===== src/rtl/sequential_divider_if.sv =====
// Handshake and result bundle for the sequential divider.
// The requester drives start/a/b; the divider returns the quotient, remainder and status.
interface sequential_divider_if #(
  parameter int l = 16
);
  logic         start;
  logic [l-1:0] a;
  logic [l-1:0] b;
  logic [l-1:0] r1;
  logic [l-1:0] r2;
  logic         busy;
  logic         done;
  logic         div_by_zero;

  modport master (
    output start, a, b,
    input  r1, r2, busy, done, div_by_zero
  );

  modport slave (
    input  start, a, b,
    output r1, r2, busy, done, div_by_zero
  );
endinterface


===== src/rtl/sequential_divider.sv =====
// Unsigned restoring divider: one quotient bit per clock, l clocks per operation.
// A zero divisor finishes at once with an all-ones quotient and the dividend as remainder.
module sequential_divider #(
  parameter int l = 16
) (
  input  logic                clk,
  input  logic                rst,
  sequential_divider_if.slave bus
);

  localparam int cw = $clog2(l + 1);
  localparam logic [cw-1:0] cnt_load = cw'(l);
  localparam logic [cw-1:0] cnt_one  = cw'(1);
  localparam logic [l-1:0]  zero_w   = {l{1'b0}};
  localparam logic [l-1:0]  ones_w   = {l{1'b1}};

  typedef enum logic [1:0] {
    idle_st = 2'd0,
    run_st  = 2'd1,
    done_st = 2'd2
  } state_t;

  state_t        state_r;
  state_t        state_next_s;
  logic [l-1:0]  b_r;
  logic [l-1:0]  q_r;
  logic [l-1:0]  rem_r;
  logic [cw-1:0] cnt_r;
  logic [l-1:0]  r1_r;
  logic [l-1:0]  r2_r;
  logic          dbz_r;

  logic          accept_s;
  logic          b_zero_s;
  logic [l:0]    rem_shift_s;
  logic [l:0]    diff_s;
  logic [l-1:0]  rem_next_s;
  logic [l-1:0]  q_next_s;
  logic          busy_s;
  logic          done_s;

  // Start acceptance and zero-divisor detection on the incoming operands
  always_comb begin
    accept_s = 1'b0;
    b_zero_s = (bus.b == zero_w);
    if ((state_r == idle_st) || (state_r == done_st)) begin
      accept_s = bus.start;
    end else begin
      accept_s = 1'b0;
    end
  end

  // One restoring step; the l+1-bit difference's top bit is the borrow, so no separate compare
  always_comb begin
    rem_shift_s = {rem_r, q_r[l-1]};
    diff_s      = rem_shift_s - {1'b0, b_r};
    rem_next_s  = rem_shift_s[l-1:0];
    q_next_s    = {q_r[l-2:0], 1'b0};
    if (diff_s[l] == 1'b0) begin
      rem_next_s = diff_s[l-1:0];
      q_next_s   = {q_r[l-2:0], 1'b1};
    end else begin
      rem_next_s = rem_shift_s[l-1:0];
      q_next_s   = {q_r[l-2:0], 1'b0};
    end
  end

  // FSM state register
  always_ff @(posedge clk or posedge rst) begin
    if (rst) begin
      state_r <= idle_st;
    end else begin
      state_r <= state_next_s;
    end
  end

  // FSM next-state logic
  always_comb begin
    state_next_s = state_r;
    case (state_r)
      idle_st, done_st: begin
        if (bus.start) begin
          state_next_s = b_zero_s ? done_st : run_st;
        end else begin
          state_next_s = idle_st;
        end
      end
      run_st: begin
        if (cnt_r == cnt_one) begin
          state_next_s = done_st;
        end else begin
          state_next_s = run_st;
        end
      end
      default: state_next_s = idle_st;
    endcase
  end

  // FSM output decode from the state register
  always_comb begin
    busy_s = 1'b0;
    done_s = 1'b0;
    case (state_r)
      idle_st: begin
        busy_s = 1'b0;
        done_s = 1'b0;
      end
      run_st: begin
        busy_s = 1'b1;
        done_s = 1'b0;
      end
      done_st: begin
        busy_s = 1'b0;
        done_s = 1'b1;
      end
      default: begin
        busy_s = 1'b0;
        done_s = 1'b0;
      end
    endcase
  end

  // Operand capture, iteration datapath and result registers
  always_ff @(posedge clk or posedge rst) begin
    if (rst) begin
      b_r   <= zero_w;
      q_r   <= zero_w;
      rem_r <= zero_w;
      cnt_r <= {cw{1'b0}};
      r1_r  <= zero_w;
      r2_r  <= zero_w;
      dbz_r <= 1'b0;
    end else if (accept_s) begin
      b_r   <= bus.b;
      q_r   <= bus.a;
      rem_r <= zero_w;
      cnt_r <= cnt_load;
      dbz_r <= b_zero_s;
      if (b_zero_s) begin
        r1_r <= ones_w;
        r2_r <= bus.a;
      end
    end else if (state_r == run_st) begin
      q_r   <= q_next_s;
      rem_r <= rem_next_s;
      cnt_r <= cnt_r - cnt_one;
      if (cnt_r == cnt_one) begin
        r1_r <= q_next_s;
        r2_r <= rem_next_s;
      end
    end
  end

  assign bus.r1          = r1_r;
  assign bus.r2          = r2_r;
  assign bus.busy        = busy_s;
  assign bus.done        = done_s;
  assign bus.div_by_zero = dbz_r;

endmodule


===== src/flat_wrapper.sv =====
// flat-port wrapper written by rule: the top's interface ports become plain ports
module sequential_divider_flat 
#(
  parameter int l = 16
)
  (clk, rst, bus_start, bus_a, bus_b, bus_r1, bus_r2, bus_busy, bus_done, bus_div_by_zero);
  sequential_divider_if #(.l(l)) bus_i ();
  input  logic clk;
  input  logic rst;
  input wire logic [$bits(bus_i.start)-1:0] bus_start;
  input wire logic [$bits(bus_i.a)-1:0] bus_a;
  input wire logic [$bits(bus_i.b)-1:0] bus_b;
  output wire logic [$bits(bus_i.r1)-1:0] bus_r1;
  output wire logic [$bits(bus_i.r2)-1:0] bus_r2;
  output wire logic [$bits(bus_i.busy)-1:0] bus_busy;
  output wire logic [$bits(bus_i.done)-1:0] bus_done;
  output wire logic [$bits(bus_i.div_by_zero)-1:0] bus_div_by_zero;
  assign bus_i.start = bus_start;
  assign bus_i.a = bus_a;
  assign bus_i.b = bus_b;
  assign bus_r1 = bus_i.r1;
  assign bus_r2 = bus_i.r2;
  assign bus_busy = bus_i.busy;
  assign bus_done = bus_i.done;
  assign bus_div_by_zero = bus_i.div_by_zero;
  sequential_divider #(.l(l)) u_core (.clk(clk), .rst(rst), .bus(bus_i));
endmodule

===== config.mk =====
export PLATFORM = asap7
export DESIGN_NAME = sequential_divider_flat
export DESIGN_NICKNAME = d
export VERILOG_FILES = /design/src/rtl/sequential_divider_if.sv /design/src/rtl/sequential_divider.sv /design/src/flat_wrapper.sv
export SDC_FILE = /design/constraint.sdc
export NUM_CORES = 1
export LEC_CHECK = 0
export BUFFER_PORTS_ARGS = -buffer_cell BUFx4_ASAP7_75t_R
export CAP_MARGIN = 40
export CORE_MARGIN = 3
export CORE_UTILIZATION = 54
export CORNER = TC
export CTS_CLUSTER_SIZE = 16
export DETAILED_ROUTE_END_ITERATION = 10
export PLACE_DENSITY = 0.79
export SLEW_MARGIN = 40
export SYNTH_ARGS = -nofsm -noshare
export SYNTH_HDL_FRONTEND = slang
export SYNTH_SLANG_ARGS = --single-unit

===== constraint.sdc =====
# times in ps, capacitances in fF
create_clock -name clk -period 390 [get_ports clk]
set_clock_uncertainty 10 [all_clocks]
set_input_delay 19.5 -clock clk [delete_from_list [all_inputs] [get_ports clk]]
set_output_delay 19.5 -clock clk [all_outputs]
set_load 2 [all_outputs]

==> summary.txt, run 1 <==
Timing
  – Final number of max-transition violations: 0
  – Post-route setup slack: -23.7 ps
  – Min Tclk post-route: 414 ps
  – Max-Slew Margin vs Limit: 46.4%
  – Actual slew at the worst max-slew pin: 172 ps
  – Final count of hold timing violations: 0
  – Hold_ws: 3.59 ps
  – Final setup viols: 29
  – Max frequency: 2420 MHz
  – Fin crit share: 106%
  – RSZ-0062 raised after global routing: yes

Clock network
  – Clk slew on worst S/H paths: 26 ps
  – Clock root cell: BUFx4
  – Clk Latency, worst-skew pair: 67 ps
  – CTS Buf Count: 9
  – H-tree Lvls: 3
  – CTS tree: built
  – CTS max path bufs: 2
  – Sink Count: 88

Finish
  – Final Instance Area: 104 um2
  – Antenna cell count: 0
  – Nets: 855
  – Synthesis-to-layout area growth: 28.8%
  – Fill cells: 672
  – Ratio of cells with drive above 1 in the final layout: 45.6%

Logic synthesis
  – Register area share after synthesis: 41.5%
  – Synthesized area: 80.4 um2
  – Top cells by area, synth: DFFASRHQNx1, OA21x2, AO221x1
  – Synth unique cells: 39
  – Top cells by count, synth: DFFASRHQNx1, INVx1, OA21x2, AND2x2
  – Yosys Warn Count: 1
  – Register bit total from synthesis: 88
  – Area share of the largest cell type after synthesis: 41.5%
  – Post-synthesis async set-or-reset flop share: 100%
  – Biggest area consumer among synthesized cells: DFFASRHQNx1
  – Main synth FF type: DFFASRHQNx1
  – Most frequent cell after synthesis: DFFASRHQNx1
  – Syn Area/Cell: 0.142 um2
  – Synth Instances: 567

Drt
  – DRT Pass-1 Iters: 4
  – Via count: 6588
  – Post-route ant nets: 0
  – Final WL: 2.08 mm
  – DR WL/cell: 2.28 um
  – Initial DRC count: 146
  – Routed vias/inst: 7.23
  – DRC errors left: 0

Power and ir drop
  – Power per standard cell area: 22100 nW/um2
  – Worst VDD drop: 0.00619 V
  – Pleak: 75.9 nW

Floorplan
  – Die width: 18.2 um
  – Core area: 144 um2
  – Die ar.: 331 um2
  – Die Ht: 18.2 um
  – Ports: 70
  – Row cnt: 44
  – Initial Util: 55.7%

Placement
  – Placed cell areas: 95.8 um2
  – Number of buffers added on ports: 69
  – Setup WS pre-CTS: -15.8 ps
  – Dpl hpwl: 1.54 mm
  – RePlAce Congestion: 0.570

GRT
  – GRT Total Usage: 7.57%
  – GRT overflow: 0
  – Pin count of the biggest net entering global routing: 53
  – Vias in the first global route: 6122
  – Global-route wire length before repair: 3.20 mm

Worst setup path
  – Highest-delay cell along the critical path: DFFASRHQNx1
  – Crit path launch type: flop
  – CP max stage delay: 68 ps
  – Setup Crit Path Kind: flop to flop
  – Setup crit end kind: flop
  – Crit Path Max Fanout: 6
  – Crit path DAT: 452 ps
  – Req. time, crit path: 429 ps
  – Cell Chain, Critical Path: INVx2 > AND2x4 > FAx1 > MAJx2 > MAJx2 > AO21x1 > AO221x1 > BUFx3 > XNOR2x1 > BUFx3 > OA211x2 > OAI21x1

Outcome
  – Status: finished with violations
  – Failing checks: setup timing

Flow run
  – MaxCap Viol Count: 0

Hold path
  – Hold Path Class: input port to flop
sequential cells by signal, summed over array words and instances (netlist names):
signal,count
u_core.b_r,16
u_core.cnt_r,5
u_core.rem_r,16
u_core.bus.div_by_zero,1
u_core.q_r,16
u_core.bus.r1,16
u_core.state_r,2
u_core.bus.r2,16
per-stage QoR:
step | util, % | setup TNS (ps) | total power (W) | std cells
finish | 71.7 | -440 | 0.00229 | 911
global route | 71.7 | -724 | 0.00236 | 911
CTS | 71.3 | -268 | 0.00226 | 905
detailed placement | 66.4 | -145 | 0.00203 | 824
global placement | 66.4 | -44.1 | 0.00201 | 824
floorplan | - | -613 | 0.00172 | 654
worst max-delay path, delay by kind of cell, from the launching register on:
kind                     cells  cell delay [ps]
AO/OA/AOI/OAI                4              110
adder cells (fa/ha/maj)      3               85
buffers and inverters        3               72
flip-flops                   1               68
XOR/XNOR                     1               29
AND/OR/NAND/NOR              1               20
timing repair:
| item | 4_1_cts | 5_1_grt |
|---|---|---|
| gates resized for setup | 6 | 3 |
| hold endpoints to repair | 77 | 5 |
| endpoints found under the setup margin | 28 | 31 |
| pin swaps | 10 | 17 |
| hold buffers | 58 | 4 |
| setup buffers | 6 | 3 |
| gates cloned | 2 | 0 |
metal layers:
metal  wire (um)  up-vias  GRT usage [%]
M1             -     2391              -
M2           666     3578           16.2
M3          1010      556           15.2
M4           303       63           2.61
M5            98        0           2.80
M6             0        0              0
M7             0        -              0
cell usage in the layout, fill, tap and decap left out, types with 18 or more instances in the layout:
cell,n
BUFx3,47
BUFx2,63
OR2x2,18
OR3x1,31
AND2x2,27
AO21x1,20
DFFASRHQNx1,88
XNOR2x2,19
BUFx4,78
OA21x2,55
NAND2x1,30
AO221x1,22
TIEHIx1,88
AND3x1,28
INVx1,66
cell type report:
cell class                 instances  area (um2)  area share (%)
clock buffer                      12        1.44            1.39
clock inverter                     3       0.306           0.296
inverter                          71        3.18            3.07
multi-input combinational        376        42.2            40.8
sequential                        88        33.4            32.2
tap                               88        2.57            2.48
tie                               88        3.85            3.72
timing repair buffer             185        16.6            16.1
cells by family after synthesis:
kind of cell             after synthesis  synth area share [%]
adder cells (fa/ha/maj)                6                  1.07
XOR/XNOR                              32                  6.46
buffers and inverters                102                  6.95
AND/OR/NAND/NOR                      174                  19.7
AO/OA/AOI/OAI                        164                  24.3
other                                  1                0.0544
flip-flops                            88                  41.5
final timing paths:
check,from,to,slack (ps),cells after the start
max reg2reg,u_core.b_r[0],u_core.bus.r2[13],-24,12
min in group asynchronous,rst,u_core.bus.r1[10],15,4
max in group asynchronous,rst,u_core.rem_r[4],227,5
min reg2reg,u_core.q_r[13],u_core.q_r[13],47,1
max,u_core.b_r[0],u_core.bus.r2[13],-24,12
min,bus_b[1],u_core.b_r[1],4,4
power breakdown:
part / internal, W / leakage [nW] / total (W) / switching, W
Clock: 0.0000720 / 2.17 / 0.000166 / 0.0000944
Combinational: 0.000831 / 57.8 / 0.00155 / 0.000724
Sequential: 0.000464 / 15.9 / 0.000565 / 0.000101
No activity file was read; power rests on OpenSTA's default activity.
==> run 2, diff against run 1 <==
CORE_UTILIZATION = 59   (was 54)
PLACE_DENSITY = 0.82   (was 0.79)
clock period = 410 ps   (was 390 ps; I/O delays follow)
==> run 2 against run 1 <==
The run ends with hold timing unresolved. Utilization grew 5.3 points. First-iteration DRC count grew 34%. Cell count shrank 2.5%. Critical path type unchanged.
==> summary.txt, run 2 (same netlist as run 1, synthesis figures left out) <==
Power and ir drop
  – Seq pwr share: 25.6%
  – Sw power: 0.000856 W
  – Pwr Total: 0.00210 W
  – Power per standard cell area: 20800 nW/um2
  – Pleak: 73.2 nW
  – Sw Ratio: 40.7%
  – Worst VDD drop: 0.00701 V
  – Clock power share: 7.3%
  – Internal Power: 0.00125 W
  – Gate power share: 67.1%

Outcome
  – Failing checks: hold timing
  – Status: finished with violations

GRT
  – GRT Total Usage: 7.57%
  – GRT overflow: 0
  – Vias in the first global route: 5882
  – Pin count of the biggest net entering global routing: 89
  – Global-route wire length before repair: 3.12 mm

Worst setup path
  – Req. time, crit path: 449 ps
  – Critical path's top delay family: adder cells
  – Crit path DAT: 448 ps
  – Cell Chain, Critical Path: INVx2 > AND2x4 > FAx1 > MAJx2 > MAJx2 > AO21x1 > AO221x1 > XNOR2x1 > BUFx6f > OR4x1 > OAI21x1
  – Crit Path Max Fanout: 11
  – Most common cell on crit path: MAJx2
  – Critical path buffers and inverters: 2
  – Crit path launch type: flop
  – CP max stage delay: 68 ps
  – Setup crit end kind: flop
  – Critical path origin: u_core.b_r[0]
  – Setup Crit Path Kind: flop to flop
  – R2r startpoint: u_core.b_r[0]
  – Highest-delay cell along the critical path: DFFASRHQNx1

Clock network
  – Clk slew on worst S/H paths: 28 ps
  – CTS Buf Count: 9
  – Clk Latency, worst-skew pair: 67 ps
  – CTS max path bufs: 2
  – Clock root cell: BUFx4
  – Sink Count: 88
  – H-tree Lvls: 3
  – CTS tree: built

Drt
  – Routed vias/inst: 7.32
  – Final WL: 2.02 mm
  – DRC errors left: 0
  – DRT Pass-1 Iters: 4
  – Initial DRC count: 195
  – DR WL/cell: 2.27 um
  – M3 Wirelength: 1.00 mm
  – WL M2: 647 um
  – M4 wire length: 311 um
  – Via count: 6504
  – Post-route ant nets: 0

Timing
  – Max-Slew Margin vs Limit: 25.0%
  – Final count of hold timing violations: 9
  – Final setup viols: 0
  – Fin crit share: 99.9%
  – Actual slew at the worst max-slew pin: 240 ps
  – Min Tclk post-route: 410 ps
  – Final number of max-transition violations: 0
  – Max frequency: 2440 MHz
  – Hold_ws: -20.1 ps
  – RSZ-0062 raised after global routing: yes

Placement
  – Placed cell areas: 95.0 um2
  – DP Cell Count: 812
  – Number of buffers added on ports: 69
  – Dpl hpwl: 1.50 mm
  – RePlAce Congestion: 0.566

Floorplan
  – Die Ht: 17.7 um
  – Row cnt: 42
  – Core area: 132 um2
  – Initial Util: 61.1%
  – Die ar.: 312 um2
  – Die width: 17.7 um
  – Ports: 70

Hold path
  – Hold Path Class: input port to async pin

Finish
  – Nets: 835
  – Final Instance Area: 101 um2
  – Cell Count, Final, Fillers Out: 888
  – Ratio of cells with drive above 1 in the final layout: 44.2%
  – Commonest cells after routing, fill and taps aside: DFFASRHQNx1, TIEHIx1, BUFx4
  – Synthesis-to-layout area growth: 26.1%
  – Antenna cell count: 0
  – Fill cells: 657

Flow run
  – MaxCap Viol Count: 0
==> run 2: power by group through the flow <==
stage	logic (W)	clock network [W]	registers, W
2_1_floorplan	0.00110	0	0.000539
3_3_place_gp	0.00135	0	0.000543
3_5_place_dp	0.00136	0	0.000546
4_1_cts	0.00138	0.000153	0.000538
5_1_grt	0.00147	0.000162	0.000545
6_report	0.00141	0.000154	0.000538
==> run 2: worst reg2reg max path: cells and delay by family, from the launching register on <==
| family | cells | stage delay (ps) |
|---|---|---|
| DFF | 1 | 68 |
| buffers and inverters | 2 | 49 |
| adders and majority gates | 3 | 87 |
| AOI/OAI and AO/OA | 3 | 73 |
| and+or+nand+nor | 2 | 64 |
| xor gates and xnor gates | 1 | 42 |
==> run 2: worst paths after layout <==
check | endpoint | cells after the start | slack (ps)
hold reg to reg | u_core.q_r[13] | 1 | 46
min in group clk | u_core.bus.r2[12] | 4 | 2
setup reg to reg | u_core.bus.r2[13] | 11 | 0.4
max in group asynchronous | u_core.bus.r2[9] | 4 | 324
hold / removal | u_core.b_r[13] | 4 | -20
setup / recovery | u_core.bus.r2[13] | 11 | 0.4
==> run 2: per-layer routing <==
| metal | part of all wire (%) | track usage (%) |
|---|---|---|
| M2 | 32 | 16.7 |
| M4 | 15 | 2.55 |
| M3 | 50 | 15.4 |
| M5 | 2.9 | 2.12 |
| M7 | 0 | 0 |
| M6 | 0 | 0 |
==> run 2: metrics by stage <==
step | TNS (ps) | setup WS, ps | util (%)
6_report | 0 | 0.393 | 77.0
5_1_grt | -67.2 | -9.53 | 77.0
4_1_cts | 0 | 1.28 | 76.4
3_5_place_dp | -1.62 | -1.62 | 72.2
3_3_place_gp | 0 | 5.28 | 72.2
2_1_floorplan | -70.2 | -9.78 | -
==> run 2: layout make-up <==
cell class                      instances  area, um2  area share (%)
Clock inverter                          5      0.481           0.475
Sequential cell                        88       33.4            32.9
Inverter                               71       3.18            3.14
Timing Repair Buffer                  165       15.0            14.8
Tie cell                               88       3.85            3.80
Tap cell                               84       2.45            2.42
Multi-Input combinational cell        376       41.9            41.3
Clock buffer                           11       1.20            1.18
==> run 2: what timing repair did <==
action | 4_1_cts | 5_1_grt
hold endpoints to repair | 97 | 4
setup buffers | 0 | 4
gates resized for setup | 1 | 3
pin swaps | 0 | 6
setup endpoints to repair | 2 | 20
hold buffers | 53 | 3
==> run 3, diff against run 2 <==
ABC_AREA = 1   (was default)
SETUP_SLACK_MARGIN = 20.0   (was default)
==> run 3 against run 2 <==
The run now ends clean. Via count shrank 5.0%. Die area increased by 2.6%. Worst setup slack improved by 32 ps.
==> summary.txt, run 3 <==
Outcome
  – Status: complete, no violations

Finish
  – Synthesis-to-layout area growth: 23.2%
  – Nets: 878
  – Antenna cell count: 0
  – Area occupied by multi-input gates: 43.5 um2
  – Fill cells: 681
  – Register area: 33.4 um2
  – Ratio of cells with drive above 1 in the final layout: 30.6%
  – Commonest cells after routing, fill and taps aside: NOR2x1, INVx1, DFFASRHQNx1, TIEHIx1, BUFx4
  – Most common cell after layout, fill and taps aside: NOR2x1

Logic synthesis
  – Area share of the largest cell type after synthesis: 40.0%
  – Yosys Warn Count: 1
  – Register area share after synthesis: 40.0%
  – Post-synthesis async set-or-reset flop share: 100%
  – Most frequent cell after synthesis: NOR2x1
  – Syn Area/Cell: 0.134 um2
  – Top cells by area, synth: DFFASRHQNx1, NOR2x1, AOI21x1
  – Synth unique cells: 30
  – Biggest area consumer among synthesized cells: DFFASRHQNx1
  – Top cells by count, synth: NOR2x1, INVx1, DFFASRHQNx1, AOI21x1, NAND2x1
  – Main synth FF type: DFFASRHQNx1
  – Synth Instances: 624
  – Register bit total from synthesis: 88
  – Synthesized area: 83.5 um2

Timing
  – Max frequency: 2650 MHz
  – Final number of max-transition violations: 0
  – Max-Slew Margin vs Limit: 59.0%
  – Hold_ws: 3.46 ps
  – RSZ-0062 raised after global routing: no
  – Fin crit share: 92.2%
  – Final count of hold timing violations: 0
  – Actual slew at the worst max-slew pin: 131 ps
  – Setup TNS: 0 ps
  – Min Tclk post-route: 378 ps
  – Final setup viols: 0

Worst setup path
  – R2r startpoint: u_core.b_r[0]
  – Setup crit end kind: flop
  – R2R Setup Slk: 32 ps
  – Critical path buffers and inverters: 2
  – Cell Chain, Critical Path: NOR2x2 > FAx1 > INVx1 > AOI21x1 > OAI21x1 > OAI21x1 > NAND2x2 > AOI21x1 > OAI21x1 > BUFx10 > NOR2x1 > NOR2x1 > AOI21x1
  – Critical path origin: u_core.b_r[0]
  – Crit Path Max Fanout: 5
  – Reg2reg end: u_core.bus.r2[10]
  – Setup Crit Path Kind: flop to flop
  – Crit path DAT: 415 ps
  – R2R depth: 13
  – Highest-delay cell along the critical path: DFFASRHQNx1
  – Critical path's top delay family: compound AO/OA/AOI/OAI gates
  – Req. time, crit path: 447 ps
  – CP max stage delay: 77 ps
  – Crit path launch type: flop

Floorplan
  – Row cnt: 43
  – Initial Util: 60.8%
  – Ports: 70
  – Die width: 17.9 um
  – Core area: 137 um2
  – Die ar.: 320 um2
  – Die Ht: 17.9 um

Drt
  – WL M2: 592 um
  – M4 wire length: 246 um
  – Final WL: 1.92 mm
  – Via count: 6182
  – Initial DRC count: 122
  – M3 Wirelength: 984 um
  – DRC errors left: 0
  – DRT Pass-1 Iters: 5
  – DR WL/cell: 2.06 um
  – Post-route ant nets: 0
  – Routed vias/inst: 6.63

GRT
  – GRT overflow: 0
  – Vias in the first global route: 5741
  – GRT Total Usage: 7.20%
  – Global-route wire length before repair: 2.96 mm
  – Pin count of the biggest net entering global routing: 49

Flow run
  – MaxCap Viol Count: 0

Placement
  – Number of buffers added on ports: 69
  – Dpl hpwl: 1.45 mm
  – RePlAce Congestion: 0.559

Hold path
  – Hold Crit Depth: 4
  – Hold Path Class: input port to flop
  – Hold Path Sink: u_core.b_r[14]
  – Hold_sp: bus_b[14]

Clock network
  – CTS Buf Count: 9
  – Clk slew on worst S/H paths: 27 ps
  – Clk Latency, worst-skew pair: 66 ps
  – CTS tree: built
  – CTS max path bufs: 2
  – H-tree Lvls: 3
  – Clock root cell: BUFx4
  – Sink Count: 88
[run 3: per-stage QoR]
step	setup slack [ps]	cell area (um2)	cells	util, %
floorplan	9.93	87.3	711	-
global placement	21.0	95.9	854	69.9
detailed placement	8.03	95.9	854	69.9
CTS	23.0	101	919	73.6
global route	20.0	103	933	74.9
finish	32.0	103	933	74.9
[run 3: timing repair]
item,in CTS,in global routing
hold buffers,48,4
setup endpoints to repair,32,32
hold endpoints to repair,87,7
pin swaps,1,4
gates resized for setup,0,9
gates cloned,0,3
setup buffers,1,5
[run 3: kinds of logic (layout without fill, tap and decap cells)]
logic type	after synthesis	count (layout)	share of synthesized area (%)
flip-flops	88	88	40.0
AND/OR/NAND/NOR	239	239	26.8
adder cells (fa/ha/maj)	1	1	0.244
XOR/XNOR	27	27	5.22
other	1	88	0.0524
AO/OA/AOI/OAI	145	145	19.8
buffers and inverters	123	259	7.94
[run 3: worst max path at each step]
stage	to	cells after the start
finish	u_core.bus.r2[10]	13
global route	u_core.bus.r2[10]	14
CTS	u_core.bus.r2[10]	14
detailed placement	u_core.bus.r2[10]	14
global placement	u_core.rem_r[8]	13
floorplan	u_core.rem_r[1]	14
[run 3: per-layer routing]
layer / vias to the layer above / share of wire [%] / global-route usage [%]
M7: - / 0 / 0
M6: 2 / 0 / 0
M5: 4 / 5.0 / 2.84
M4: 84 / 13 / 2.43
M3: 434 / 51 / 14.9
M2: 3331 / 31 / 14.8
M1: 2327 / - / -
[run 3: worst reg2reg max path: stages (launching register included)]
cell	delay [ps]
DFFASRHQNx1	77
NOR2x2	24
FAx1	30
INVx1	17
AOI21x1	16
OAI21x1	12
OAI21x1	34
NAND2x2	16
AOI21x1	16
OAI21x1	22
BUFx10	39
NOR2x1	13
NOR2x1	18
AOI21x1	16
[run 3: area by class of cell]
type | instances | share of cell area, %
Clock buffer | 12 | 1.20
Clock inverter | 4 | 0.340
Inverter | 98 | 4.24
Multi-Input combinational cell | 412 | 42.3
Sequential cell | 88 | 32.4
Tap cell | 86 | 2.44
Tie cell | 88 | 3.74
Timing Repair Buffer | 145 | 13.3
Power of run 3 is not shown: default switching activity piles up to over one toggle a cycle in this logic, so the estimate is an artifact.
